File: config.mk
export PLATFORM = asap7
export DESIGN_NAME = axi_stream_skid_buffer
export DESIGN_NICKNAME = d
export VERILOG_FILES = /design/src/rtl/axi_stream_skid_buffer.sv
export SDC_FILE = /design/constraint.sdc
export NUM_CORES = 1
export LEC_CHECK = 0
export ABC_AREA = 0
export BUFFER_PORTS_ARGS = -buffer_cell BUFx2_ASAP7_75t_R
export CAP_MARGIN = 20
export CORE_MARGIN = 1.2
export CORE_UTILIZATION = 31
export CORNER = BC
export CTS_CLUSTER_SIZE = 14
export DETAILED_ROUTE_END_ITERATION = 7
export HOLD_SLACK_MARGIN = 6.0
export PLACE_DENSITY = 0.55
export SLEW_MARGIN = 10
export SYNTH_ARGS = -nofsm -noshare
export SYNTH_HDL_FRONTEND = slang
export SYNTH_SLANG_ARGS = --single-unit
File: constraint.sdc
# times in ps, capacitances in fF
create_clock -name clk -period 190 [get_ports clk]
set_input_delay 0 -clock clk [delete_from_list [all_inputs] [get_ports clk]]
set_output_delay 0 -clock clk [all_outputs]
set_load 5 [all_outputs]
File: src/rtl/axi_stream_skid_buffer.sv
// axi_stream_skid_buffer
// Two-entry AXI4-Stream register slice. Every forward signal and s_tready
// come straight from flops, so no input reaches any output combinationally.
// OUT always holds the older beat; SKID catches the one beat that arrives in
// the cycle the sink stalls. Full throughput is kept while m_tready is high.

module axi_stream_skid_buffer #(
  parameter int byte_width  = 4,
  parameter int id_width    = 1,
  parameter int dest_width  = 1,
  parameter int user_width  = 1,
  parameter int count_width = 32
) (
  input  logic                      clk,
  input  logic                      reset,

  input  logic                      s_tvalid,
  output logic                      s_tready,
  input  logic [8*byte_width-1:0]   s_tdata,
  input  logic [byte_width-1:0]     s_tstrb,
  input  logic [byte_width-1:0]     s_tkeep,
  input  logic                      s_tlast,
  input  logic [id_width-1:0]       s_tid,
  input  logic [dest_width-1:0]     s_tdest,
  input  logic [user_width-1:0]     s_tuser,

  output logic                      m_tvalid,
  input  logic                      m_tready,
  output logic [8*byte_width-1:0]   m_tdata,
  output logic [byte_width-1:0]     m_tstrb,
  output logic [byte_width-1:0]     m_tkeep,
  output logic                      m_tlast,
  output logic [id_width-1:0]       m_tid,
  output logic [dest_width-1:0]     m_tdest,
  output logic [user_width-1:0]     m_tuser,

  output logic [1:0]                occupancy,
  output logic [count_width-1:0]    pkt_count
);

  // All payload fields travel together as one packed word.
  localparam int data_width = 8 * byte_width;
  localparam int pay_width  = data_width + 2 * byte_width + 1
                              + id_width + dest_width + user_width;

  // Encoding matches the number of beats held.
  typedef enum logic [1:0] {
    EMPTY = 2'd0,
    ONE   = 2'd1,
    FULL  = 2'd2
  } state_e;

  state_e                 state_q, state_d;

  logic                   s_tready_q, s_tready_d;
  logic                   m_tvalid_q, m_tvalid_d;
  logic [1:0]             occupancy_q, occupancy_d;
  logic [count_width-1:0] pkt_count_q, pkt_count_d;

  logic [pay_width-1:0]   s_pay;
  logic [pay_width-1:0]   out_q, out_d;
  logic [pay_width-1:0]   skid_q, skid_d;

  logic                   s_xfer;
  logic                   m_xfer;
  logic                   load_out_from_s;
  logic                   load_out_from_skid;
  logic                   load_skid;

  // ---------------------------------------------------------------------------
  // Handshake events and payload packing
  // ---------------------------------------------------------------------------
  assign s_pay  = {s_tdata, s_tstrb, s_tkeep, s_tlast, s_tid, s_tdest, s_tuser};
  assign s_xfer = s_tvalid && s_tready_q;
  assign m_xfer = m_tvalid_q && m_tready;

  assign {m_tdata, m_tstrb, m_tkeep, m_tlast, m_tid, m_tdest, m_tuser} = out_q;

  assign s_tready  = s_tready_q;
  assign m_tvalid  = m_tvalid_q;
  assign occupancy = occupancy_q;
  assign pkt_count = pkt_count_q;

  // ---------------------------------------------------------------------------
  // FSM
  // ---------------------------------------------------------------------------

  // State register; reset discards whatever was buffered.
  always_ff @(posedge clk) begin
    // NOTE: clocked state uses non-blocking assignments so every flop samples
    // pre-edge values regardless of block ordering.
    if (reset) begin
      state_q <= EMPTY;
    end else begin
      state_q <= state_d;
    end
  end

  // Next-state: track how many beats are held after this edge's handshakes.
  always_comb begin
    // NOTE: defaulting to the current value first keeps this combinational
    // block from inferring a latch on any unlisted path.
    state_d = state_q;
    unique case (state_q)
      EMPTY: begin
        if (s_xfer) state_d = ONE;
      end
      ONE: begin
        if (s_xfer && !m_xfer)      state_d = FULL;
        else if (!s_xfer && m_xfer) state_d = EMPTY;
      end
      FULL: begin
        if (m_xfer) state_d = ONE;
      end
      default: state_d = EMPTY;
    endcase
  end

  // Outputs: datapath load selects plus next values of the registered flags.
  always_comb begin
    load_out_from_s    = 1'b0;
    load_out_from_skid = 1'b0;
    load_skid          = 1'b0;
    unique case (state_q)
      EMPTY: begin
        load_out_from_s = s_xfer;
      end
      ONE: begin
        // A beat arriving while OUT leaves replaces OUT directly; otherwise
        // it must wait behind OUT in SKID to preserve order.
        load_out_from_s = s_xfer && m_xfer;
        load_skid       = s_xfer && !m_xfer;
      end
      FULL: begin
        load_out_from_skid = m_xfer;
      end
      default: begin
        load_out_from_s    = 1'b0;
        load_out_from_skid = 1'b0;
        load_skid          = 1'b0;
      end
    endcase

    // Flags are registered from the next state so they line up with it.
    s_tready_d  = (state_d != FULL);
    m_tvalid_d  = (state_d != EMPTY);
    occupancy_d = state_d;
  end

  // Handshake flags and occupancy; s_tready stays low through reset.
  always_ff @(posedge clk) begin
    if (reset) begin
      s_tready_q  <= 1'b0;
      m_tvalid_q  <= 1'b0;
      occupancy_q <= 2'd0;
    end else begin
      s_tready_q  <= s_tready_d;
      m_tvalid_q  <= m_tvalid_d;
      occupancy_q <= occupancy_d;
    end
  end

  // ---------------------------------------------------------------------------
  // Payload registers
  // ---------------------------------------------------------------------------

  // Select next OUT/SKID contents; both hold when not loaded.
  always_comb begin
    out_d  = out_q;
    skid_d = skid_q;
    if (load_out_from_s) begin
      out_d = s_pay;
    end else if (load_out_from_skid) begin
      out_d = skid_q;
    end
    if (load_skid) begin
      skid_d = s_pay;
    end
  end

  // OUT and SKID storage.
  always_ff @(posedge clk) begin
    // NOTE: payload is cleared on reset only to keep simulation free of X;
    // m_tvalid already qualifies it, so this reset is not functionally needed.
    if (reset) begin
      out_q  <= '0;
      skid_q <= '0;
    end else begin
      out_q  <= out_d;
      skid_q <= skid_d;
    end
  end

  // ---------------------------------------------------------------------------
  // Packet counter
  // ---------------------------------------------------------------------------

  // Count end-of-packet beats leaving the master port; wraps naturally.
  always_comb begin
    pkt_count_d = pkt_count_q;
    if (m_xfer && m_tlast) begin
      pkt_count_d = pkt_count_q + count_width'(1);
    end
  end

  // Counter register; reset wins over a coincident last-beat transfer.
  always_ff @(posedge clk) begin
    if (reset) begin
      pkt_count_q <= '0;
    end else begin
      pkt_count_q <= pkt_count_d;
    end
  end

endmodule

After elaboration in Yosys (flattened, before gate mapping)
Index checks and enable logic that the tools add are counted.
{ "op_classes": {"n_addsub": 1, "n_eq_ne": 3, "mux": 10, "n_reduce_logical": 11} }
{ "op_table": {"columns": ["cell", "count"], "rows": [
  ["44-bit 2-to-1 mux", 2],
  ["32-bit by 1-bit adder with 32-bit output, second input constant", 1],
  ["2-bit 2-to-1 mux", 4],
  ["1-bit logical AND", 6],
  ["2-bit case mux with 3 select lines", 1],
  ["2-bit nonzero test", 2],
  ["2-bit by 1-bit equality test with 1-bit output, second input constant", 1],
  ["2-bit equality test, second input constant", 1],
  ["1-bit zero test", 2],
  ["2-bit zero test", 1],
  ["1-bit 2-to-1 mux", 2],
  ["2-bit inequality test, second input constant", 1],
  ["1-bit case mux with 2 select lines", 1]
]} }
{ "word_totals": {"register_bits": 124, "in_bits": 48, "output_inout_bits": 80, "wordCells": 31} }

Logic depth before layout (Yosys ltp)
Gate-level depths: netlist of the first run.
{ "depth": {"depth_word": 7, "mapped_depth": 8} }

Least setup slack after synthesis of the first run
Ideal clock, no wire load.
{ "synth_path": {"kind": "register -> register", "from": "register pkt_count_q[17] (netlist: pkt_count[17])", "to": "register pkt_count_q[25] (netlist: pkt_count[25])", "setup_time_ps": 14.5, "arrival_ps": 198.0, "t_required_ps": 175.5, "setup_slack_ps": -22.4, "path_stages_with_launch": 7, "n_path_buf": 1, "period_less_slack_ps": 212.4, "cell_sequence": "DFFHQNx1 > OR4x1 > OR5x1 > OR3x1 > BUFx6f > OR4x1 > AOI21x1"} }
{ "synth_via": {"elab_chain_cells": 1} }
{ "synth_rtl": {"columns": ["item", "line_no", "text"], "rows": [
  ["from (decl)", "58", "logic [count_width-1:0] pkt_count_q, pkt_count_d;"],
  ["from (signal assigned)", "211", "pkt_count_q <= pkt_count_d;"],
  ["32-bit by 1-bit adder with 32-bit output", "202", "pkt_count_d = pkt_count_q + count_width'(1);"]
]} }
No other way between the ends.
A chain may end at the register's enable or synchronous reset.

Worst setup path after layout of the first run
{ "layout_path": {"from": "register pkt_count_q[10] (netlist: pkt_count[10])", "to": "register pkt_count_q[23] (netlist: pkt_count[23])"} }
The elaborated chain is that of the path after synthesis.

==> results.sh, run 1 <==
export IMPL_setup_violations=6
export IMPL_cts_sinks=124
export IMPL_area_growth_syn_to_layout_pct=47.09
export IMPL_rows=60
export IMPL_rrSetupSlack_ps=-9
export IMPL_grt_pass1_vias=6874
export IMPL_ys_seq_area_share_pct=43.59
export IMPL_drt_iter0_drc=137
export IMPL_final_max_slew_viol_count=0
export IMPL_fin_ws_ps=-8.871
export IMPL_dp_cells=928
export IMPL_drt_pass1_iterations=3
export IMPL_violations="negative setup slack"
export IMPL_die_x_um=18.76
export IMPL_instances_no_fill=1182
export IMPL_pin_count=128
export IMPL_maxCapViolations=0
export IMPL_gp_congestion=0.5259
export IMPL_core_um2=264.2
export IMPL_fin_nets=1097
export IMPL_grt_ovfl_total=0
export IMPL_startpoint="pkt_count[10]"
export IMPL_grt_max_degree=40
export IMPL_rsz0062_at_grt="true"
export IMPL_fin_crit_ps=198.9
export IMPL_cts_buffer_depth=2
export IMPL_synth_adder_area_share_pct=0
export IMPL_yosysUniqueCellTypes=29
export IMPL_synth_compound_area_share_pct=21.59
export IMPL_syn_nets=712
export IMPL_grt_pass1_wl_mm=3.263
export IMPL_start_util_pct=31.40
export IMPL_reg2reg_from="pkt_count[10]"
export IMPL_drive_above_1_share_pct=56.12
export IMPL_clk_latency_ps=62
export IMPL_cts_htree_levels=4
export IMPL_clock_skew_ps=4.246
export IMPL_final_cell_mix="343 x BUFx2, 125 x INVx1, 121 x DFFHQNx1"
export IMPL_power_density_nw_per_um2=21820
export IMPL_yosysWarnings=1
export IMPL_fmax_mhz=5028
export IMPL_relSlewSlack_pct=81.10
export IMPL_hold_depth=6
export IMPL_worstMarginPinSlew_ps=60.48
export IMPL_startpoint_type="register"
export IMPL_drc=0
export IMPL_worst_endpoint_arrival_ps=255
export IMPL_hold_viol=0
export IMPL_synth_area_um2=82.95
export IMPL_cp_end_kind="register"
export IMPL_crit_type="reg2reg"
export IMPL_avgSynthCellArea_um2=0.1249
export IMPL_synth_comb_area_leader="compound AO/OA/AOI/OAI gates"
export IMPL_fin_area_um2=122.0
export IMPL_ir_drop_mv=8.731
export IMPL_syn_instance_count=664
export IMPL_whs_ps=8.778
export IMPL_hold_class="in2reg"
export IMPL_layout_commonest_cell="BUFx2"
export IMPL_die_h_um=18.76
export IMPL_numCtsBuffers=17
export IMPL_min_to="pkt_count[22]"
export IMPL_cp_max_fo=8
export IMPL_synth_xor_area_share_pct=2.707
export IMPL_cts_root_buf="BUFx4"
export IMPL_reg2reg_to="pkt_count[23]"
export IMPL_grtUsageTotal_pct=7.147
export IMPL_fin_crit_sh_pct=104.7
export IMPL_dr_total_vias=7330
export IMPL_die_area_um2=351.8
export IMPL_place_area_um2=98.90
export IMPL_routedWlPerCell_um=1.787
export IMPL_synth_simple_area_share_pct=20.79
export IMPL_multi_input_area_um2=38.08
export IMPL_io_buffer_count=127
export IMPL_via_per_inst=6.201
export IMPL_status="finished with violations"
export IMPL_reg2regPathDepth=6
export IMPL_crit_required_ps=246
export IMPL_nFillCells=1296
export IMPL_n_antenna_cell=0
export IMPL_regArea_um2=36.20
export IMPL_hpwl_mm=1.343
export IMPL_cts_clk_slew_worst_paths_ps=12
export IMPL_min_delay_start="reset"
export IMPL_ant_nets=0
export IMPL_drt_wl_total_mm=2.112
export IMPL_synth_seq_cells=124
export IMPL_leakagePower_uw=0.08184
export IMPL_cts_tree="built"
[synth_stat cells, drive strengths merged]
cell type	number	area share, %
XNOR2	14	2.7
AND3	14	1.5
NOR3	4	0.77
OR5	8	1.1
DFFHQN	124	44
OR4	16	2.0
OAI21	6	0.84
OR2	3	0.32
AND4	4	0.49
AOI211	1	0.21
AND5	3	0.42
OR3	20	2.2
INV	131	6.9
OA21	46	5.7
OA211	47	6.6
NOR2	51	5.4
NAND2	47	5.0
AND2	16	1.7
AO32	44	6.2
AOI21	3	0.42
AO21	13	1.4
BUF	48	4.4
AO31	1	0.28
[routing by layer]
metal / routed length, um / part of all wire (%) / global-route usage [%]
M5: 66 / 3.1 / 1.839
M7: 0 / 0 / 0
M3: 983 / 47 / 13.94
M2: 860 / 41 / 16.41
M6: 0 / 0 / 0
M4: 202 / 9.6 / 2.750
[layout make-up]
type                            instances  area share, %
Multi-Input combinational cell        361          31.21
Sequential cell                       124          29.67
Clock buffer                           20          3.669
Timing Repair Buffer                  414          26.35
Inverter                              131          4.768
Tap cell                              120          2.868
Clock inverter                         12          1.458
[cell families after synthesis]
logic type      Yosys count
simple gates            186
buf+inv                 179
compound gates          161
flops                   124
xor+xnor                 14
[critical path, stage by stage (launching register included)]
cell,delay (ps)
DFFHQNx1,44
OR4x1,31
OR5x1,35
OR3x1,27
BUFx6f,18
OR4x1,26
AND3x2,13
[worst max-delay path by stage]
| stage | end |
|---|---|
| 2_1_floorplan | pkt_count[25] |
| 3_3_place_gp | pkt_count[23] |
| 3_5_place_dp | pkt_count[23] |
| 4_1_cts | pkt_count[23] |
| 5_1_grt | pkt_count[23] |
| 6_report | pkt_count[23] |
[stage by stage]
| stage | TNS, ps | setup slack, ps | utilization, % | total power [uW] |
|---|---|---|---|---|
| 2_1_floorplan | -117.2 | -19.85 | - | 1316 |
| 3_3_place_gp | -61.14 | -9.091 | 37.43 | 1392 |
| 3_5_place_dp | -70.33 | -9.502 | 37.43 | 1391 |
| 4_1_cts | -15.78 | -7.587 | 45.47 | 2669 |
| 5_1_grt | -53.26 | -12.44 | 46.18 | 2731 |
| 6_report | -22.09 | -8.871 | 46.18 | 2662 |
[where the power goes]
group	internal, uW	leakage [uW]	switching, uW
clock network	716	0.00525	486
logic	202	0.0561	187
registers	1040	0.0205	26.3
[state kept, by name (all words and copies together) (netlist names)]
name / count
out_q: 44
s_tready: 1
pkt_count: 32
skid_q: 44
m_tvalid: 1
occupancy: 2
[repair_timing]
action	CTS	global route
endpoints found under the setup margin	12	15
hold endpoints to repair	112	19
hold buffers	196	20
pin swaps	14	5
resized for setup	3	4
setup buffers	5	1
Power figures use the tool's default switching activity.
==> run 2: changes to the inputs <==
--- a/config.mk
+++ b/config.mk
@@ -6,15 +6,15 @@
 export NUM_CORES = 1
 export LEC_CHECK = 0
 export ABC_AREA = 0
-export BUFFER_PORTS_ARGS = -buffer_cell BUFx2_ASAP7_75t_R
 export CAP_MARGIN = 20
 export CORE_MARGIN = 1.2
 export CORE_UTILIZATION = 31
 export CORNER = BC
 export CTS_CLUSTER_SIZE = 14
 export DETAILED_ROUTE_END_ITERATION = 7
+export DONT_BUFFER_PORTS = 1
 export HOLD_SLACK_MARGIN = 6.0
-export PLACE_DENSITY = 0.55
+export PLACE_DENSITY = 0.6
 export SLEW_MARGIN = 10
 export SYNTH_ARGS = -nofsm -noshare
 export SYNTH_HDL_FRONTEND = slang
==> results.sh, run 2 (same netlist as run 1, synthesis figures left out) <==
export IMPL_grt_pass1_wl_mm=3.108
export IMPL_layout_commonest_cell="BUFx2"
export IMPL_reg2reg_to="pkt_count[23]"
export IMPL_drive_above_1_share_pct=54.04
export IMPL_n_antenna_cell=0
export IMPL_power_density_nw_per_um2=23810
export IMPL_rsz0062_at_grt="true"
export IMPL_pwr_share_clk_pct=48.5
export IMPL_gp_congestion=0.5106
export IMPL_internal_power_uw=2182
export IMPL_p_seq_share_pct=37.8
export IMPL_fin_crit_ps=200.3
export IMPL_die_h_um=18.76
export IMPL_status="finished with violations"
export IMPL_instances_no_fill=1136
export IMPL_via_per_inst=6.533
export IMPL_fin_ws_ps=-10.29
export IMPL_relSlewSlack_pct=79.01
export IMPL_leakagePower_uw=0.08002
export IMPL_worst_endpoint_arrival_ps=258
export IMPL_rrSetupSlack_ps=-10
export IMPL_fin_nets=1051
export IMPL_start_util_pct=31.40
export IMPL_pin_count=128
export IMPL_startpoint_type="register"
export IMPL_die_area_um2=351.8
export IMPL_cp_max_fo=8
export IMPL_min_to="skid_q[39]"
export IMPL_drt_pass1_iterations=4
export IMPL_io_buffer_count=0
export IMPL_rows=60
export IMPL_area_growth_syn_to_layout_pct=43.70
export IMPL_drc=0
export IMPL_final_max_slew_viol_count=0
export IMPL_core_um2=264.2
export IMPL_reg2regPathDepth=6
export IMPL_reg2reg_from="pkt_count[19]"
export IMPL_hold_viol=0
export IMPL_numCtsBuffers=17
export IMPL_setup_violations=30
export IMPL_grtUsageTotal_pct=6.803
export IMPL_hpwl_mm=1.329
export IMPL_grt_ovfl_total=0
export IMPL_whs_ps=6.281
export IMPL_cp_end_kind="register"
export IMPL_ir_drop_mv=10.62
export IMPL_dr_total_vias=7422
export IMPL_grt_max_degree=44
export IMPL_drt_iter0_drc=159
export IMPL_fin_crit_sh_pct=105.4
export IMPL_grt_pass1_vias=6324
export IMPL_cts_buffer_depth=2
export IMPL_hold_depth=6
export IMPL_crit_type="reg2reg"
export IMPL_final_cell_mix="295 x BUFx2, 126 x INVx1, 121 x DFFHQNx1"
export IMPL_cts_tree="built"
export IMPL_switchingPower_uw=656.4
export IMPL_maxCapViolations=0
export IMPL_clock_skew_ps=8.298
export IMPL_cts_clk_slew_worst_paths_ps=12
export IMPL_hold_class="in2reg"
export IMPL_violations="negative setup slack"
export IMPL_fmax_mhz=4993
export IMPL_pwr_share_comb_pct=13.7
export IMPL_cts_sinks=124
export IMPL_cts_root_buf="BUFx4"
export IMPL_cts_htree_levels=4
export IMPL_clk_latency_ps=65
export IMPL_routedWlPerCell_um=1.942
export IMPL_worstMarginPinSlew_ps=67.17
export IMPL_ant_nets=0
export IMPL_crit_required_ps=248
export IMPL_dp_cells=805
export IMPL_swShare_pct=23.13
export IMPL_place_ws_ps=-9.992
export IMPL_power_uw=2838
export IMPL_min_delay_start="s_tdata[27]"
export IMPL_die_x_um=18.76
export IMPL_drt_wl_total_mm=2.206
[run 2: cell types whose count changed in the layout (fill, tap and decap cells not counted), sizes merged]
cell     change
INV          -5
CKINVDC      -3
BUF         -38
[run 2: through the flow]
step	area (um^2)	setup TNS, ps	utilization, %
CTS	109.6	-28.40	41.49
finish	119.2	-131.8	45.12
global route	119.2	-201.7	45.12
global placement	90.16	-71.76	34.13
detailed placement	90.16	-87.05	34.13
floorplan	83.70	-117.2	-
[run 2: power groups by stage]
stage                     combinational [uW]  sequential (uW)  clock, uW
after floorplan                          216             1100          0
after global placement                   241             1100          0
after detailed placement                 242             1100          0
after CTS                                327             1070       1390
after global routing                     405             1070       1420
final                                    389             1070       1380
[run 2: critical path, stage by stage (launching register included)]
cell and delay (ps):
DFFHQNx1 42, OR4x1 29, OR5x1 36, OR3x1 27
BUFx6f 18, OR4x1 26, AND3x2 13
[run 2: worst max-delay path by stage]
stage | from | endpoint | cells past startpoint
4_1_cts | pkt_count[9] | pkt_count[23] | 6
5_1_grt | pkt_count[19] | pkt_count[29] | 6
3_3_place_gp | pkt_count[10] | pkt_count[29] | 6
2_1_floorplan | pkt_count[17] | pkt_count[25] | 6
6_report | pkt_count[19] | pkt_count[23] | 6
3_5_place_dp | pkt_count[10] | pkt_count[29] | 6
[run 2: final cells by class]
type	count	area [um^2]
fillers	1147	145.0
multi-input cells	361	38.08
flip-flops and latches	124	36.20
repair buffers	368	29.07
clock buffers	28	6.240
inverters	131	5.803
well taps	120	3.499
clock inverters	4	0.2916
[run 2: layer usage]
metal	part of all wire, %	GRT usage (%)	wire, um
M7	0	0	0
M6	0	0	0
M5	3.0	1.666	67
M4	13	3.241	277
M3	48	13.27	1061
M2	36	15.11	799
[run 2: timing repair]
action                                 4_1_cts  5_1_grt
setup endpoints to repair                   14       19
cloned                                       0        0
endpoints found under the hold margin      124       80
hold buffers                               171      123
resized for setup                            2        7
pin swaps                                   11        7
setup buffers                                3        2
==> run 3: changes to the inputs <==
--- a/config.mk
+++ b/config.mk
@@ -6,7 +6,6 @@
 export NUM_CORES = 1
 export LEC_CHECK = 0
 export ABC_AREA = 0
-export CAP_MARGIN = 20
 export CORE_MARGIN = 1.2
 export CORE_UTILIZATION = 31
 export CORNER = BC
@@ -14,7 +13,8 @@
 export DETAILED_ROUTE_END_ITERATION = 7
 export DONT_BUFFER_PORTS = 1
 export HOLD_SLACK_MARGIN = 6.0
-export PLACE_DENSITY = 0.6
+export PLACE_DENSITY = 0.58
+export SETUP_SLACK_MARGIN = 40.0
 export SLEW_MARGIN = 10
 export SYNTH_ARGS = -nofsm -noshare
 export SYNTH_HDL_FRONTEND = slang
==> constraint.sdc (replaced) <==
# times in ps, capacitances in fF
create_clock -name clk -period 223 [get_ports clk]
set_input_delay 0 -clock clk [delete_from_list [all_inputs] [get_ports clk]]
set_output_delay 0 -clock clk [all_outputs]
set_load 5 [all_outputs]
==> results.sh, run 3 (same netlist as run 1, synthesis figures left out) <==
export IMPL_worstMarginPinSlew_ps=60.26
export IMPL_maxCapViolations=0
export IMPL_cts_root_buf="BUFx4"
export IMPL_status="finished with violations"
export IMPL_gp_congestion=0.5185
export IMPL_crit_type="reg2reg"
export IMPL_wl_m2_um=804
export IMPL_routedWlPerCell_um=2.045
export IMPL_drt_wl_total_mm=2.264
export IMPL_cts_sinks=124
export IMPL_hold_viol=5
export IMPL_fin_crit_sh_pct=88.50
export IMPL_grt_ovfl_total=0
export IMPL_drt_pass1_iterations=3
export IMPL_numCtsBuffers=17
export IMPL_crit_required_ps=279
export IMPL_cts_tree="built"
export IMPL_crit_buf_inv=1
export IMPL_drc=0
export IMPL_instances_no_fill=1107
export IMPL_leakagePower_uw=0.08222
export IMPL_n_antenna_cell=0
export IMPL_cp_top_family="simple AND/OR/NAND/NOR gates"
export IMPL_layout_commonest_cell="BUFx2"
export IMPL_cpMaxStageDelayCell="OR4x2"
export IMPL_path_cells="OR4x2, OR3x2, OR3x2, BUFx6f, OR4x1, AND3x2"
export IMPL_final_cell_mix="268 x BUFx2, 125 x INVx1, 121 x DFFHQNx1"
export IMPL_drt_iter0_drc=136
export IMPL_core_um2=264.2
export IMPL_grt_pass1_vias=6292
export IMPL_fin_crit_ps=197.4
export IMPL_nFillCells=1188
export IMPL_startpoint_type="register"
export IMPL_hold_class="in2reg"
export IMPL_rows=60
export IMPL_cts_clk_slew_worst_paths_ps=12
export IMPL_fmax_mhz=5067
export IMPL_dp_cells=771
export IMPL_cp_max_fo=7
export IMPL_ir_drop_mv=7.000
export IMPL_die_area_um2=351.8
export IMPL_setup_violations=0
export IMPL_cts_htree_levels=4
export IMPL_start_util_pct=31.40
export IMPL_clock_skew_ps=4.071
export IMPL_grt_max_degree=46
export IMPL_pin_count=128
export IMPL_rsz0062_at_grt="true"
export IMPL_crit_path_frequent_cell="OR3x2"
export IMPL_area_growth_syn_to_layout_pct=44.14
export IMPL_whs_ps=-66.98
export IMPL_power_density_nw_per_um2=18780
export IMPL_drive_above_1_share_pct=56.74
export IMPL_wl_m3_mm=1.113
export IMPL_dr_total_vias=7268
export IMPL_final_max_slew_viol_count=0
export IMPL_cp_end_kind="register"
export IMPL_die_x_um=18.76
export IMPL_grtUsageTotal_pct=6.888
export IMPL_violations="negative hold slack"
export IMPL_io_buffer_count=0
export IMPL_die_h_um=18.76
export IMPL_routed_wl_m4_um=267
export IMPL_top_layer_used="M5"
export IMPL_fin_nets=1022
export IMPL_hpwl_mm=1.253
export IMPL_relSlewSlack_pct=81.17
export IMPL_clk_latency_ps=62
export IMPL_grt_pass1_wl_mm=3.112
export IMPL_via_per_inst=6.565
export IMPL_worst_endpoint_arrival_ps=253
export IMPL_slowest_delay_ps=42
export IMPL_ant_nets=0
export IMPL_cts_buffer_depth=2
export IMPL_setup_tns_ps=0
[run 3: path summary, 6_finish.rpt]
path / start / endpoint / slack, ps / depth (start not counted)
worst min register to register: pkt_count[31] / pkt_count[31] / 49 / 2
worst max-delay path: pkt_count[6] / pkt_count[23] / 26 / 6
worst min-delay path: reset / pkt_count[25] / -67 / 1
worst max register to register: pkt_count[6] / pkt_count[23] / 26 / 6
[run 3: through the flow]
step | total power [uW] | worst slack, ps | hold slack, ps | cell area [um^2] | util [%]
after floorplan | 1142 | 13.15 | 10.70 | 85.83 | -
after global placement | 1148 | 13.91 | -3.200 | 87.90 | 33.27
after detailed placement | 1148 | 13.53 | -3.317 | 87.90 | 33.27
after CTS | 2197 | 23.79 | -69.29 | 108.1 | 40.92
after global routing | 2298 | 22.41 | -69.84 | 119.6 | 45.25
final | 2245 | 25.65 | -66.98 | 119.6 | 45.25
[run 3: cell type report]
class	instances	area [um^2]	share of cell area (%)
Timing Repair Buffer	339	28.29	23.66
Tap cell	120	3.499	2.927
Inverter	131	5.890	4.927
Sequential cell	124	36.20	30.28
Clock buffer	22	4.505	3.768
Multi-Input combinational cell	361	40.26	33.67
Clock inverter	10	0.9185	0.7683
[run 3: what timing repair did]
action	CTS	global route
resized for setup	29	44
hold buffers	166	102
endpoints found under the hold margin	122	82
setup endpoints to repair	59	91
setup buffers	16	12
pin swaps	25	23
gates cloned	1	7
[run 3: report_power, final]
part / switching [uW] / internal (uW) / total [uW]
registers: 28.4 / 890 / 919
logic: 166 / 174 / 340
clock network: 393 / 593 / 986
[run 3: worst reg2reg max path, stage delays in order, from the launching register on]
cell      delay, ps
DFFHQNx1         38
OR4x2            42
OR3x2            30
OR3x2            30
BUFx6f           17
OR4x1            22
AND3x2           13
[run 3: routing by layer]
| layer | vias up | GRT usage [%] |
|---|---|---|
| M7 | - | 0 |
| M6 | 0 | 0 |
| M5 | 0 | 2.024 |
| M4 | 81 | 3.320 |
| M3 | 504 | 13.30 |
| M2 | 3831 | 15.13 |
| M1 | 2852 | - |
